[config.mk]
export PLATFORM = ihp-sg13g2
export DESIGN_NAME = leaf_renderer_flat
export DESIGN_NICKNAME = d
export VERILOG_FILES = /design/src/rtl/leaf_renderer_pkg.sv /design/src/rtl/leaf_renderer_if.sv /design/src/rtl/leaf_sprite_rom.sv /design/src/rtl/leaf_renderer.sv /design/src/flat_wrapper.sv
export SDC_FILE = /design/constraint.sdc
export NUM_CORES = 1
export LEC_CHECK = 0
export BUFFER_PORTS_ARGS = -buffer_cell sg13g2_buf_2
export CORE_MARGIN = 20
export CORE_UTILIZATION = 61
export CTS_BUF_LIST = sg13g2_buf_4 sg13g2_buf_8
export DETAILED_ROUTE_END_ITERATION = 8
export HOLD_SLACK_MARGIN = 0.08
export PLACE_DENSITY = 0.95
export SLEW_MARGIN = 0
export SYNTH_ARGS = -nofsm -noshare
export SYNTH_HDL_FRONTEND = slang
export SYNTH_SLANG_ARGS = --single-unit
export TNS_END_PERCENT = 50
[constraint.sdc]
create_clock -name clk -period 2.3 [get_ports clk]
set_input_delay 0.345 -clock clk [delete_from_list [all_inputs] [get_ports clk]]
set_output_delay 0.345 -clock clk [all_outputs]
set_load 0.01 [all_outputs]
[src/rtl/leaf_renderer_pkg.sv]
// rtl/leaf_renderer_pkg.sv - shared display constants, colour type and leaf palette
// Purpose: constants shared by the VGA timing stage and the leaf renderer.
// Ports: none (package).
package leaf_renderer_pkg;

  localparam int H_ACTIVE   = 800;
  localparam int V_ACTIVE   = 600;
  localparam int SPRITE_DIM = 16;
  localparam int X_W        = 11;
  localparam int Y_W        = 10;

  typedef logic [5:0] color_t;
  typedef logic [1:0] texel_t;

  localparam color_t COLOR_BLACK    = 6'b000000;
  localparam color_t PAL_DARK_GREEN = 6'b001000;
  localparam color_t PAL_LEAF_GREEN = 6'b011100;
  localparam color_t PAL_STEM_BROWN = 6'b101000;

  localparam texel_t TEXEL_CLEAR = 2'd0;

  typedef struct packed {
    logic [X_W-1:0] x;
    logic [Y_W-1:0] y;
    logic           flip;
  } sprite_pos_t;

  // Code 0 is transparent and never reaches this lookup in practice.
  function automatic color_t palette(input texel_t code);
    case (code)
      2'd1:    palette = PAL_DARK_GREEN;
      2'd2:    palette = PAL_LEAF_GREEN;
      2'd3:    palette = PAL_STEM_BROWN;
      default: palette = COLOR_BLACK;
    endcase
  endfunction

endpackage

[src/rtl/leaf_renderer_if.sv]
// rtl/leaf_renderer_if.sv - sprite position request channel
// Purpose: valid/ready channel carrying a requested sprite position.
// Signals: pos_x, pos_y, pos_flip, pos_valid (game logic -> renderer),
//          pos_ready (renderer -> game logic).
interface leaf_renderer_if;
  import leaf_renderer_pkg::*;

  logic [X_W-1:0] pos_x;
  logic [Y_W-1:0] pos_y;
  logic           pos_flip;
  logic           pos_valid;
  logic           pos_ready;

  modport master (output pos_x, pos_y, pos_flip, pos_valid, input pos_ready);
  modport slave  (input pos_x, pos_y, pos_flip, pos_valid, output pos_ready);
endinterface

[src/rtl/leaf_sprite_rom.sv]
// rtl/leaf_sprite_rom.sv - combinational 16x16 2-bit leaf bitmap
// Purpose: fixed texel lookup for the leaf sprite.
// Ports: ty_i[3:0] row, tx_i[3:0] column in, code_o[1:0] texel code out.
module leaf_sprite_rom
  import leaf_renderer_pkg::*;
(
  input  logic [3:0] ty_i,
  input  logic [3:0] tx_i,
  output texel_t     code_o
);

  logic [31:0] row;

  // Each row packs 16 texels, column 0 in the two most significant bits.
  always_comb begin
    row = '0;
    case (ty_i)
      4'd0:  row = 32'h001F_A400;
      4'd1:  row = 32'h006B_F900;
      4'd2:  row = 32'h01AA_EA40;
      4'd3:  row = 32'h06AA_EA90;
      4'd4:  row = 32'h1AA6_EAA4;
      4'd5:  row = 32'h6A9A_E6A9;
      4'd6:  row = 32'h6A6A_E9A9;
      4'd7:  row = 32'h69AA_EA69;
      4'd8:  row = 32'h66AA_EA99;
      4'd9:  row = 32'h1AAA_EAA4;
      4'd10: row = 32'h06AA_EA90;
      4'd11: row = 32'h01AA_EA40;
      4'd12: row = 32'h006A_E900;
      4'd13: row = 32'h001A_E400;
      4'd14: row = 32'h0003_C000;
      4'd15: row = 32'h0000_F000;
    endcase
  end

  // Column tx sits 2*(15-tx) bits above the LSB; 15-tx is simply ~tx.
  assign code_o = texel_t'(row >> {~tx_i, 1'b0});

endmodule

[src/rtl/leaf_renderer.sv]
// rtl/leaf_renderer.sv - leaf sprite compositor over a background colour
// Purpose: returns the RRGGBB pixel for the look-ahead coordinate one clock
//          later; sprite position updates commit only at the frame boundary.
// Ports: clk, rst (async active-low), en, nextH, nextV, nextActive, bg_color in;
//        pos (position request channel, slave side);
//        pixel (registered RRGGBB), frame_tick (one-cycle pulse) out.
module leaf_renderer
  import leaf_renderer_pkg::*;
#(
  parameter int unsigned SCALE_SHIFT = 1
) (
  input  logic           clk,
  input  logic           rst,
  input  logic           en,
  input  logic [X_W-1:0] nextH,
  input  logic [Y_W-1:0] nextV,
  input  logic           nextActive,
  input  color_t         bg_color,
  leaf_renderer_if.slave pos,
  output color_t         pixel,
  output logic           frame_tick
);

  localparam int unsigned SPAN = SPRITE_DIM << SCALE_SHIFT;

  sprite_pos_t    live_q, live_d;
  sprite_pos_t    pend_q, pend_d;
  logic           pend_full_q, pend_full_d;
  color_t         pixel_q, pixel_d;
  logic           frame_tick_q;

  logic           accept;
  logic           boundary;
  logic           hit;
  logic [X_W-1:0] dx;
  logic [Y_W-1:0] dy;
  logic [3:0]     tx_raw, tx, ty;
  texel_t         code;

  assign pos.pos_ready = !pend_full_q;
  assign accept        = pos.pos_valid && !pend_full_q;
  assign boundary      = (nextV == Y_W'(V_ACTIVE)) && (nextH == '0);

  // Accept and commit never coincide: accept needs an empty slot, commit a full one.
  always_comb begin
    live_d      = live_q;
    pend_d      = pend_q;
    pend_full_d = pend_full_q;
    if (boundary && pend_full_q) begin
      live_d      = pend_q;
      pend_full_d = 1'b0;
    end
    if (accept) begin
      pend_d.x    = pos.pos_x;
      pend_d.y    = pos.pos_y;
      pend_d.flip = pos.pos_flip;
      pend_full_d = 1'b1;
    end
  end

  // The >= terms stop modular wrap of dx/dy from drawing on the opposite edge.
  assign dx  = nextH - live_q.x;
  assign dy  = nextV - live_q.y;
  assign hit = nextActive && (nextH >= live_q.x) && (nextV >= live_q.y) &&
               (dx < X_W'(SPAN)) && (dy < Y_W'(SPAN));

  assign tx_raw = 4'(dx >> SCALE_SHIFT);
  assign ty     = 4'(dy >> SCALE_SHIFT);
  assign tx     = live_q.flip ? ~tx_raw : tx_raw;

  leaf_sprite_rom u_rom (
    .ty_i   (ty),
    .tx_i   (tx),
    .code_o (code)
  );

  always_comb begin
    pixel_d = bg_color;
    if (!en || !nextActive) begin
      pixel_d = COLOR_BLACK;
    end else if (hit && (code != TEXEL_CLEAR)) begin
      pixel_d = palette(code);
    end
  end

  always_ff @(posedge clk or negedge rst) begin
    if (!rst) begin
      live_q       <= '0;
      pend_q       <= '0;
      pend_full_q  <= 1'b0;
      pixel_q      <= COLOR_BLACK;
      frame_tick_q <= 1'b0;
    end else begin
      live_q       <= live_d;
      pend_q       <= pend_d;
      pend_full_q  <= pend_full_d;
      pixel_q      <= pixel_d;
      frame_tick_q <= boundary;
    end
  end

  assign pixel      = pixel_q;
  assign frame_tick = frame_tick_q;

endmodule

[src/flat_wrapper.sv]
// flat-port wrapper written by rule: the top's interface ports become plain ports
module leaf_renderer_flat import leaf_renderer_pkg::*;
#(
  parameter int unsigned SCALE_SHIFT = 1
)
  (clk, rst, en, nextH, nextV, nextActive, bg_color, pixel, frame_tick, pos_pos_x, pos_pos_y, pos_pos_flip, pos_pos_valid, pos_pos_ready);
  leaf_renderer_if pos_i ();
  input  logic clk;
  input  logic rst;
  input  logic en;
  input  logic [X_W-1:0] nextH;
  input  logic [Y_W-1:0] nextV;
  input  logic nextActive;
  input  color_t bg_color;
  output color_t pixel;
  output logic frame_tick;
  input wire logic [$bits(pos_i.pos_x)-1:0] pos_pos_x;
  input wire logic [$bits(pos_i.pos_y)-1:0] pos_pos_y;
  input wire logic [$bits(pos_i.pos_flip)-1:0] pos_pos_flip;
  input wire logic [$bits(pos_i.pos_valid)-1:0] pos_pos_valid;
  output wire logic [$bits(pos_i.pos_ready)-1:0] pos_pos_ready;
  assign pos_i.pos_x = pos_pos_x;
  assign pos_i.pos_y = pos_pos_y;
  assign pos_i.pos_flip = pos_pos_flip;
  assign pos_i.pos_valid = pos_pos_valid;
  assign pos_pos_ready = pos_i.pos_ready;
  leaf_renderer #(.SCALE_SHIFT(SCALE_SHIFT)) u_core (.clk(clk), .rst(rst), .en(en), .nextH(nextH), .nextV(nextV), .nextActive(nextActive), .bg_color(bg_color), .pos(pos_i), .pixel(pixel), .frame_tick(frame_tick));
endmodule
==> summary.txt, run 1 <==
Detailed routing
  – DRC violation count after routing: 0
  – Via count: 4286
  – Detailed-router iteration count before antenna repair: 5
  – Number of design-rule violations left by the first detailed-router iteration: 505
  – DR WL/cell: 27.25 um
  – Via-to-Cell Ratio: 7.049
  – Drt total wl: 16570 um
  – Routed Antenna Nets: 0

Critical path
  – Depth of the worst register-to-register path: 13
  – Worst Path Required: 2420 ps
  – RR Startpoint: u_core.live_q[1]
  – Highest net fanout along the worst path: 7
  – Start point of the critical path: u_core.live_q[1]
  – Critical Path AT: 2330 ps
  – Kind of critical path: reg2reg
  – Category of the worst setup path capture point: register
  – Critical Path Source Type: register

Floorplan
  – Starting utilization of the core area: 0.6459
  – Die Y: 151.5 um
  – Total Die Area: 0.02294 mm^2
  – Area of the core: 0.01174 mm^2
  – Tap cell count: 0
  – Number of ports placed on the die boundary: 62
  – Row count: 28
  – Die span in x: 151.5 um

Run status
  – Status: complete, no violations

Logic synthesis
  – Post-synthesis net count: 564
  – Number of warnings issued by yosys: 1
  – Synthesized area per cell: 14.86 um^2
  – Cell count after synthesis: 510
  – Flops & latches, synth: 52
  – Netlist area before placement: 0.007581 mm^2
  – Post-synth cell types: 36
  – Proportion of synthesized chip area in sequential cells: 0.3361
  – Main synth FF type: dfrbpq_1

Global routing
  – Wire length of the first global-routing pass: 25850 um
  – Remaining global-route overflow: 0
  – Via count of the first global-routing pass: 4001
  – Maximum number of pins on one net before global-route repair: 9
  – Antenna violations before repair: 0
  – Overall track demand over capacity in global routing: 0.09639

Hold path
  – Start point of the worst min-delay path: bg_color[0]
  – Path class of the lowest-slack min-delay path: in2reg
  – Number of cells on the worst hold path: 2

Pwr
  – PwrDens: 227.7 mW/mm^2
  – Cell internal power dissipation: 0.001531 W
  – Peak supply drop: 3911 uV
  – Portion of total power attributed to the clock network: 0.184
  – Total Power Consumption: 0.001883 W
  – Switching component of the power: 0.0003521 W
  – Share of power burned in combinational logic: 0.132
  – Static leakage: 270.3 nW
  – Switching Fraction: 0.1870
  – Relative contribution of sequential cells to total power: 0.683

Placed design
  – Count of port buffers added during placement: 61
  – Final weighted congestion in routability-driven placement: 0.5517
  – Post-placement cell area: 0.008023 mm^2
  – Detailed Place HPWL: 13350 um

Clock tree
  – # clock sinks: 52
  – Clock latency reported for the late side of the worst-skew pair: 240 ps
  – Clock buffer depth: 2
  – TritonCTS clock tree: built
  – Root buffer selected by CTS: buf_4
  – Hold buffer count at CTS: 0
  – Clock transition at the register clock pins on the worst setup and hold paths after CTS: 50 ps
  – Max H-tree Level: 3
  – Total CTS buffers: 9

STA
  – Max-fanout violation count: 0
  – Largest clock skew in the final design: 5.977 ps
  – Setup violations, final: 0
  – Final period utilization: 0.9635
  – Post-Route Hold Slack: 274.2 ps
  – Max Fclk: 451.3 MHz
  – Final min period: 2216 ps
  – Total negative setup slack: 0 ps
  – Tightest slew margin relative to the limit: 0.8411
  – Worst-Margin Slew: 398.4 ps
  – Slew Viols, Final: 0
  – Final Hold Viols: 0

Final layout
  – Fill count: 515
  – Total non-filler cell area in the finished layout: 0.008270 mm^2
  – Total Nets Final: 660
  – Fraction of final layout cells sized beyond drive strength 1: 0.1530
  – Most used cells in the layout excluding fill and tap cells: buf_2 (70), mux2_1 (51), buf_1 (51), dfrbpq_1 (51), nand2_1 (40)
  – Diode insertion count for antenna repair: 0
  – Post-layout util: 0.7047
  – Most common cell after layout, fill and taps aside: buf_2
  – Area growth from synthesis to final layout: 9.095%

Flow run
  – Number of violations of the max-capacitance limit: 0
[flip-flops by register name (all words and copies together), names as in the netlist]
register / count
u_core.frame_tick: 1
u_core.live_q: 22
u_core.pend_full_q: 1
u_core.pend_q: 22
u_core.pixel: 6
[final cells by class]
cell class / count / area (um^2) / share of cell area
Clock buffer: 9 / 130.6 / 0.01580
Clock inverter: 4 / 21.77 / 0.002633
Inverter: 24 / 130.6 / 0.01580
Multi-Input combinational cell: 398 / 4433 / 0.5360
Sequential cell: 52 / 2549 / 0.3082
Timing Repair Buffer: 121 / 1005 / 0.1215
[per-stage QoR]
step           instances  worst slack, ps
4_1_cts              598            56.14
2_1_floorplan        510            185.0
3_3_place_gp         585            39.01
6_report             608            84.03
3_5_place_dp         585           -59.05
5_1_grt              608           -32.30
[synth_stat cells (3+ instances only)]
master / count / area [um^2]
dfrbpq_1: 52 / 2547
mux2_1: 51 / 925.3
nand2_1: 41 / 297.6
nor2_1: 34 / 246.8
a21oi_1: 31 / 281.2
inv_1: 24 / 130.6
nand2b_1: 23 / 208.7
nor3_1: 23 / 208.7
o21ai_1: 22 / 199.6
nor2b_1: 20 / 181.4
a221oi_1: 19 / 275.8
xnor2_1: 19 / 275.8
nand3_1: 17 / 154.2
buf_1: 16 / 116.1
nand4_1: 16 / 174.2
a22oi_1: 13 / 141.0
nor4_1: 13 / 141.5
a21o_1: 11 / 139.7
buf_8: 11 / 259.5
and2_1: 10 / 90.72
xor2_1: 7 / 101.6
or4_1: 6 / 87.09
buf_4: 5 / 72.58
nand3b_1: 5 / 63.50
buf_2: 4 / 36.29
or2_1: 3 / 27.22
[routing by layer]
metal   vias to the layer above  track usage  routed length (um)
Metal2                     1913       0.2505                8108
Metal1                     2058            -                   -
Metal5                        -            0                  49
Metal4                        5      0.01165                1712
Metal3                      310       0.1387                6699
[path summary, 6_finish.rpt]
check,to,slack (ps)
setup / recovery,u_core.pixel[1],80
hold / removal,u_core.pixel[0],270
setup reg to reg,u_core.pixel[1],80
hold reg to reg,u_core.pend_q[14],320
max in group asynchronous,u_core.live_q[21],1460
min in group asynchronous,u_core.live_q[0],520
[cells by family (layout without fill, tap and decap cells)]
group           count (synthesis)  in the layout  synth area share
simple gates                  224            224            0.2722
compound gates                 97             97            0.1388
buf+inv                        60            158           0.08114
flops                          52             52            0.3361
mux                            51             51            0.1221
xor+xnor                       26             26           0.04979
[repair_timing]
action	4_1_cts	5_1_grt
setup buffers	0	10
gates resized for setup	0	4
hold endpoints to repair	0	0
setup endpoints to repair	0	6
[critical path: stages, from the launching register on]
cell and delay, ps:
dfrbpq_1 210, nor2b_2 120, o21ai_1 250, a22oi_1 230
buf_1 120, nor2_1 100, buf_1 190, nor2_1 60
a22oi_1 100, a221oi_1 100, a21o_1 130, a21o_2 140
o21ai_1 150, and4_1 190
[power groups by stage]
| stage | logic, W | clock network (W) | registers, W |
|---|---|---|---|
| finish | 0.000249 | 0.000347 | 0.00129 |
| detailed placement | 0.000236 | 0 | 0.00130 |
| global route | 0.000270 | 0.000382 | 0.00129 |
| global placement | 0.000226 | 0 | 0.00130 |
| floorplan | 0.000160 | 0 | 0.00130 |
| CTS | 0.000238 | 0.000351 | 0.00129 |
Power figures use the tool's default switching activity.
==> run 2: changes to the inputs <==
Settings changed: CORE_UTILIZATION 61 to 60, CTS_BUF_LIST sg13g2_buf_4 sg13g2_buf_8 to sg13g2_buf_16, PLACE_DENSITY 0.95 to 0.94.
==> run 2 against run 1 <==
  * Via count increased by 5.7%
  * Combinational power increased by 4%
  * Clock power increased by 140%
  * Register-to-register slack improved by 60 ps
  * Utilization decreased by 0.59 points
  * Clock-buffer cell count unchanged
  * Global-route usage increased by 0.69 points
  * Critical endpoint unchanged
  * Largest power group unchanged
==> summary.txt, run 2 (synthesized netlist as in run 1, its figures left out) <==
STA
  – Total negative setup slack: 0 ps (unchanged)
  – Max Fclk: 451.1 MHz (was 451.3 MHz)
  – Worst-Margin Slew: 441.3 ps (was 398.4 ps)
  – Tightest slew margin relative to the limit: 0.8240 (was 0.8411)
  – Slew Viols, Final: 0 (unchanged)
  – Final period utilization: 0.9639 (was 0.9635)
  – Final min period: 2217 ps (was 2216 ps)
  – Post-route setup slack: 83.05 ps (was 84.03 ps)
  – Setup violations, final: 0 (unchanged)
  – Largest clock skew in the final design: 4.646 ps (was 5.977 ps)
  – Final Hold Viols: 0 (unchanged)
  – Max-fanout violation count: 0 (unchanged)

Clock tree
  – Clock latency reported for the late side of the worst-skew pair: 160 ps (was 240 ps)
  – Max H-tree Level: 3 (unchanged)
  – Total CTS buffers: 9 (unchanged)
  – TritonCTS clock tree: built (unchanged)
  – Hold buffer count at CTS: 0 (unchanged)
  – Root buffer selected by CTS: buf_16 (was buf_4)
  – Clock transition at the register clock pins on the worst setup and hold paths after CTS: 30 ps (was 50 ps)
  – Clock buffer depth: 2 (unchanged)
  – # clock sinks: 52 (unchanged)

Detailed routing
  – DRC violation count after routing: 0 (unchanged)
  – Via count: 4532 (was 4286)
  – DR WL/cell: 30.00 um (was 27.25 um)
  – Metal4 wirelength from detailed routing: 2496 um (was 1712 um)
  – Number of design-rule violations left by the first detailed-router iteration: 451 (was 505)
  – Metal2 layer wirelength in the final routing: 8766 um (was 8108 um)
  – Detailed-router iteration count before antenna repair: 4 (was 5)
  – Metal3 routed wirelength: 6790 um (was 6699 um)
  – Via-to-Cell Ratio: 7.491 (was 7.049)
  – Routed Antenna Nets: 0 (unchanged)
  – Drt total wl: 18150 um (was 16570 um)

Critical path
  – Kind of critical path: in2reg (was reg2reg)
  – Category of the worst setup path capture point: register (unchanged)
  – Critical Path AT: 2260 ps (was 2330 ps)
  – Most numerous cell on the critical path: a22oi_1
  – Critical Path Source Type: input port (was register)
  – Highest net fanout along the worst path: 7 (unchanged)
  – CP Cell Sequence: buf_2, nand2b_2, buf_1, a22oi_1, a22oi_1, buf_8, buf_1, nand2b_1, a22oi_1, nand4_1, a21oi_1, nor3_1, a21o_2, o21ai_1, and4_1 (was nor2b_2, o21ai_1, a22oi_1, buf_1, nor2_1, buf_1, nor2_1, a22oi_1, a221oi_1, a21o_1, a21o_2, o21ai_1, and4_1)
  – Worst Path Required: 2340 ps (was 2420 ps)
  – Slowest cell on crit path: and4_1 (was o21ai_1)
  – Largest stage delay on the critical path: 190 ps (was 250 ps)
  – Depth of the worst register-to-register path: 10 (was 13)

Final layout
  – Post-layout util: 0.6988 (was 0.7047)
  – Area growth from synthesis to final layout: 13.02% (was 9.095%)
  – Most common cell after layout, fill and taps aside: buf_2 (unchanged)
  – Final non-filler cell total: 605 (was 608)
  – Fill count: 515 (unchanged)
  – Total Nets Final: 657 (was 660)
  – Diode insertion count for antenna repair: 0 (unchanged)
  – Fraction of final layout cells sized beyond drive strength 1: 0.1537 (was 0.1530)
  – Most used cells in the layout excluding fill and tap cells: buf_2 (68), mux2_1 (51), dfrbpq_1 (51), buf_1 (47), nand2_1 (41) (was buf_2 (70), mux2_1 (51), buf_1 (51), dfrbpq_1 (51), nand2_1 (40))

Pwr
  – Relative contribution of sequential cells to total power: 0.541 (was 0.683)
  – Cell internal power dissipation: 0.001964 W (was 0.001531 W)
  – Static leakage: 298.7 nW (was 270.3 nW)
  – PwrDens: 279.5 mW/mm^2 (was 227.7 mW/mm^2)
  – Switching Fraction: 0.1799 (was 0.1870)
  – Share of power burned in combinational logic: 0.108 (was 0.132)
  – Peak supply drop: 4351 uV (was 3911 uV)
  – Total Power Consumption: 0.002395 W (was 0.001883 W)
  – Portion of total power attributed to the clock network: 0.351 (was 0.184)
  – Switching component of the power: 0.0004308 W (was 0.0003521 W)

Global routing
  – Antenna violations before repair: 0 (unchanged)
  – Remaining global-route overflow: 0 (unchanged)
  – Via count of the first global-routing pass: 4231 (was 4001)
  – Overall track demand over capacity in global routing: 0.1033 (was 0.09639)
  – Maximum number of pins on one net before global-route repair: 9 (unchanged)
  – Wire length of the first global-routing pass: 27980 um (was 25850 um)

Hold path
  – Path class of the lowest-slack min-delay path: reg2reg (was in2reg)
  – Number of cells on the worst hold path: 1 (was 2)

Floorplan
  – Die Y: 152.4 um (was 151.5 um)
  – Area of the core: 0.01226 mm^2 (was 0.01174 mm^2)
  – Number of ports placed on the die boundary: 62 (unchanged)
  – Row count: 29 (was 28)
  – Die span in x: 152.4 um (was 151.5 um)
  – Total Die Area: 0.02323 mm^2 (was 0.02294 mm^2)
  – Starting utilization of the core area: 0.6183 (was 0.6459)
  – Tap cell count: 0 (unchanged)

Placed design
  – Detailed Place HPWL: 13400 um (was 13350 um)
  – Final weighted congestion in routability-driven placement: 0.5241 (was 0.5517)
  – Count of port buffers added during placement: 61 (unchanged)
  – Post-placement worst setup slack: -99.33 ps (was -59.05 ps)
  – Placed Cells: 585 (unchanged)

Flow run
  – Number of violations of the max-capacitance limit: 0 (unchanged)

Run status
  – Status: complete, no violations (unchanged)
-- run 2: per-layer routing --
metal   share of wire  up-vias  global-route usage
Metal3           0.37      405              0.1357
Metal4           0.14       15             0.01870
Metal2           0.48     2061              0.2791
Metal5         0.0051        -                   0
Metal1              -     2051                   -
-- run 2: path summary, 6_finish.rpt --
kind	from	endpoint	slack (ps)
min in group asynchronous	rst	u_core.pend_q[18]	390
max in group asynchronous	rst	u_core.live_q[5]	1330
max	nextV[0]	u_core.pixel[1]	80
min reg2reg	u_core.pend_q[9]	u_core.live_q[9]	320
min	u_core.pend_q[9]	u_core.live_q[9]	320
max reg2reg	u_core.live_q[5]	u_core.pixel[1]	140
-- run 2: per-stage QoR --
stage | hold WS (ps) | instance area [um^2]
6_report | 316.9 | 8568
4_1_cts | 316.6 | 8482
3_3_place_gp | 302.6 | 8052
3_5_place_dp | 306.0 | 8052
2_1_floorplan | 298.6 | 7581
5_1_grt | 318.8 | 8568
-- run 2: worst max-delay path, delay by kind of cell --
family	cells	cell delay [ps]
simple gates	5	680
buf+inv	4	360
compound gates	6	860
-- run 2: area by class of cell --
cell class / count / area (um^2) / share of cell area
Inverter: 24 / 130.6 / 0.01525
Sequential cell: 52 / 2549 / 0.2975
Clock buffer: 9 / 408.2 / 0.04765
Timing Repair Buffer: 118 / 1029 / 0.1201
Multi-Input combinational cell: 398 / 4429 / 0.5169
Clock inverter: 4 / 21.77 / 0.002541
-- run 2: what timing repair did --
action                     in CTS  in global routing
setup buffers                   0                  7
setup endpoints to repair       0                  4
resized for setup               0                  4
-- run 2: power by group through the flow --
stage / clock network [W] / registers, W / logic, W
3_3_place_gp: 0 / 0.00130 / 0.000229
5_1_grt: 0.000881 / 0.00130 / 0.000276
3_5_place_dp: 0 / 0.00130 / 0.000242
4_1_cts: 0.000844 / 0.00129 / 0.000248
2_1_floorplan: 0 / 0.00130 / 0.000160
6_report: 0.000842 / 0.00129 / 0.000258
==> run 3: changes to the inputs <==
Settings changed: TNS_END_PERCENT 50 to 5.
Clock period 2.3 ns to 2.05 ns, I/O delays scaled along.
==> run 3 against run 2 <==
  * The flow now finishes with violations (setup timing)
  * Setup slack worse by 500 ps
  * Global-route usage is 4.1 points higher
  * Sequential cell count did not move
  * Critical path depth shrank 2
  * Clock power up 18%
  * Die area unchanged
  * Clock-buffer cell count stayed put
  * Routed wire length is 69% higher
  * First-iteration DRC count increased to 2.8 times the previous value
  * Cell count is 19% higher
  * Non-clock buffer count grew 115
  * Total power increased by 19%
  * Largest power group unchanged
==> summary.txt, run 3 (synthesized netlist as in run 1, its figures left out) <==
Critical path
  – Critical Path AT: 2500 ps (was 2260 ps)
  – Critical Path Source Type: register (was input port)
  – Start point of the critical path: u_core.live_q[3] (was nextV[0])
  – Category of the worst setup path capture point: register (unchanged)
  – Worst Path Required: 2080 ps (was 2340 ps)
  – Highest net fanout along the worst path: 8 (was 7)
  – Kind of critical path: reg2reg (was in2reg)
  – RR Startpoint: u_core.live_q[3] (was u_core.live_q[5])

Run status
  – Status: finished with violations (was complete, no violations)
  – Violated checks: setup timing

STA
  – Total negative setup slack: -2413 ps (was 0 ps)
  – Slew Viols, Final: 0 (unchanged)
  – Final period utilization: 1.205
  – Setup violations, final: 6 (was 0)
  – Post-route setup slack: -421.2 ps (was 83.05 ps)
  – Worst-Margin Slew: 348.5 ps (was 441.3 ps)
  – Largest clock skew in the final design: 5.973 ps (was 4.646 ps)
  – Max Fclk: 404.7 MHz
  – Post-Route Hold Slack: 321.9 ps (was 316.9 ps)
  – RSZ-0062 raised after global routing: yes
  – Tightest slew margin relative to the limit: 0.8610 (was 0.8240)
  – Final Hold Viols: 0 (unchanged)
  – Final min period: 2471 ps
  – Max-fanout violation count: 0 (unchanged)

Pwr
  – PwrDens: 292.8 mW/mm^2 (was 279.5 mW/mm^2)
  – Static leakage: 267.9 nW (was 298.7 nW)
  – Peak supply drop: 8515 uV (was 4351 uV)

Global routing
  – Maximum number of pins on one net before global-route repair: 9 (unchanged)
  – Wire length of the first global-routing pass: 37630 um (was 27980 um)
  – Overall track demand over capacity in global routing: 0.1440 (was 0.1033)
  – Via count of the first global-routing pass: 5174 (was 4231)
  – Remaining global-route overflow: 0 (unchanged)
  – Antenna violations before repair: 1 (was 0)

Final layout
  – Final non-filler cell total: 720 (was 605)
  – Diode insertion count for antenna repair: 0 (unchanged)
  – Most common cell after layout, fill and taps aside: buf_1 (was buf_2)
  – Most used cells in the layout excluding fill and tap cells: buf_1 (136), buf_2 (84), mux2_1 (51), dfrbpq_1 (50), nand2_1 (40) (was buf_2 (68), mux2_1 (51), dfrbpq_1 (51), buf_1 (47), nand2_1 (41))
  – Fraction of final layout cells sized beyond drive strength 1: 0.2014 (was 0.1537)
  – Area growth from synthesis to final layout: 28.00% (was 13.02%)
  – Total Nets Final: 772 (was 657)
  – Total non-filler cell area in the finished layout: 0.009703 mm^2 (was 0.008568 mm^2)

Placed design
  – Placed Cells: 659 (was 585)
  – Post-placement cell area: 0.008676 mm^2 (was 0.008052 mm^2)
  – Detailed Place HPWL: 14740 um (was 13400 um)
  – Post-placement worst setup slack: -184.4 ps (was -99.33 ps)
  – Final weighted congestion in routability-driven placement: 0.5216 (was 0.5241)
  – Count of port buffers added during placement: 61 (unchanged)

Detailed routing
  – Via count: 6273 (was 4532)
  – DR WL/cell: 42.72 um (was 30.00 um)
  – Drt total wl: 30760 um (was 18150 um)
  – Metal4 wirelength from detailed routing: 8843 um (was 2496 um)
  – DRC violation count after routing: 0 (unchanged)
  – Detailed-router iteration count before antenna repair: 5 (was 4)
  – Metal3 routed wirelength: 10000 um (was 6790 um)
  – Routed Antenna Nets: 0 (unchanged)
  – Metal2 layer wirelength in the final routing: 11190 um (was 8766 um)
  – Via-to-Cell Ratio: 8.713 (was 7.491)
  – Number of design-rule violations left by the first detailed-router iteration: 1267 (was 451)

Clock tree
  – TritonCTS clock tree: built (unchanged)
  – Clock transition at the register clock pins on the worst setup and hold paths after CTS: 20 ps (was 30 ps)
  – Hold buffer count at CTS: 0 (unchanged)
  – Total CTS buffers: 9 (unchanged)
  – Max H-tree Level: 3 (unchanged)
  – Clock latency reported for the late side of the worst-skew pair: 170 ps (was 160 ps)
  – Root buffer selected by CTS: buf_16 (unchanged)
  – # clock sinks: 52 (unchanged)
  – Clock buffer depth: 2 (unchanged)

Floorplan
  – Total Die Area: 0.02323 mm^2 (unchanged)
  – Tap cell count: 0 (unchanged)
  – Die span in x: 152.4 um (unchanged)
  – Area of the core: 0.01226 mm^2 (unchanged)
  – Number of ports placed on the die boundary: 62 (unchanged)
  – Row count: 29 (unchanged)
  – Die Y: 152.4 um (unchanged)
  – Starting utilization of the core area: 0.6183 (unchanged)

Flow run
  – Number of violations of the max-capacitance limit: 0 (unchanged)

Hold path
  – Path class of the lowest-slack min-delay path: reg2reg (unchanged)
  – Start point of the worst min-delay path: u_core.pend_q[11] (was u_core.pend_q[9])
## run 3: cell types whose count changed in the layout (fill, tap and decap cells not counted), sizes merged
cell	change
buf	+115
## run 3: area by class of cell
type,instances,area [um^2]
multi-input combinational,398,4552
clock inverter,4,21.77
fill,332,2556
sequential,52,2551
timing repair buffer,233,2038
inverter,24,132.5
clock buffer,9,408.2
## run 3: timing repair
action | in CTS | in global routing
endpoints found under the setup margin | 6 | 6
pin swaps | 10 | 36
gates resized for setup | 10 | 29
setup buffers | 12 | 36
cloned | 0 | 0
## run 3: report_power, final
group / switching, W / total [W] / internal (W)
clock: 0.000346 / 0.000991 / 0.000645
sequential: 0.0000254 / 0.00146 / 0.00143
combinational: 0.000231 / 0.000393 / 0.000161
## run 3: routing by layer
metal | share of wire | GRT usage | up-vias
Metal1 | - | - | 2278
Metal3 | 0.33 | 0.1719 | 1075
Metal4 | 0.29 | 0.05807 | 191
Metal5 | 0.024 | 0 | -
Metal2 | 0.36 | 0.3799 | 2729
## run 3: path summary, 6_finish.rpt
check | end | slack (ps) | depth (start not counted)
hold / removal | u_core.live_q[11] | 320 | 1
setup / recovery | u_core.pixel[5] | -420 | 13
hold reg to reg | u_core.live_q[11] | 320 | 1
max in group asynchronous | u_core.live_q[0] | 1030 | 3
min in group asynchronous | u_core.pend_q[17] | 380 | 1
setup reg to reg | u_core.pixel[5] | -420 | 13
## run 3: critical path, cell delays in order, from the launching register on
cell and delay [ps]:
dfrbpq_2 230, inv_1 120, a221oi_1 290, buf_2 180, or3_2 140, nand3_1 210, buf_1 130, a221oi_1 180
a221oi_1 80, a221oi_1 230, nor3_2 120, nor4_2 200, a22oi_1 120, a21oi_1 100
## run 3: through the flow
step                      total power [W]  utilization
final                            0.002841       0.7915
after global routing             0.002880       0.7915
after floorplan                  0.001635            -
after global placement           0.001741       0.7071
after CTS                        0.002737       0.7542
after detailed placement         0.001762       0.7077
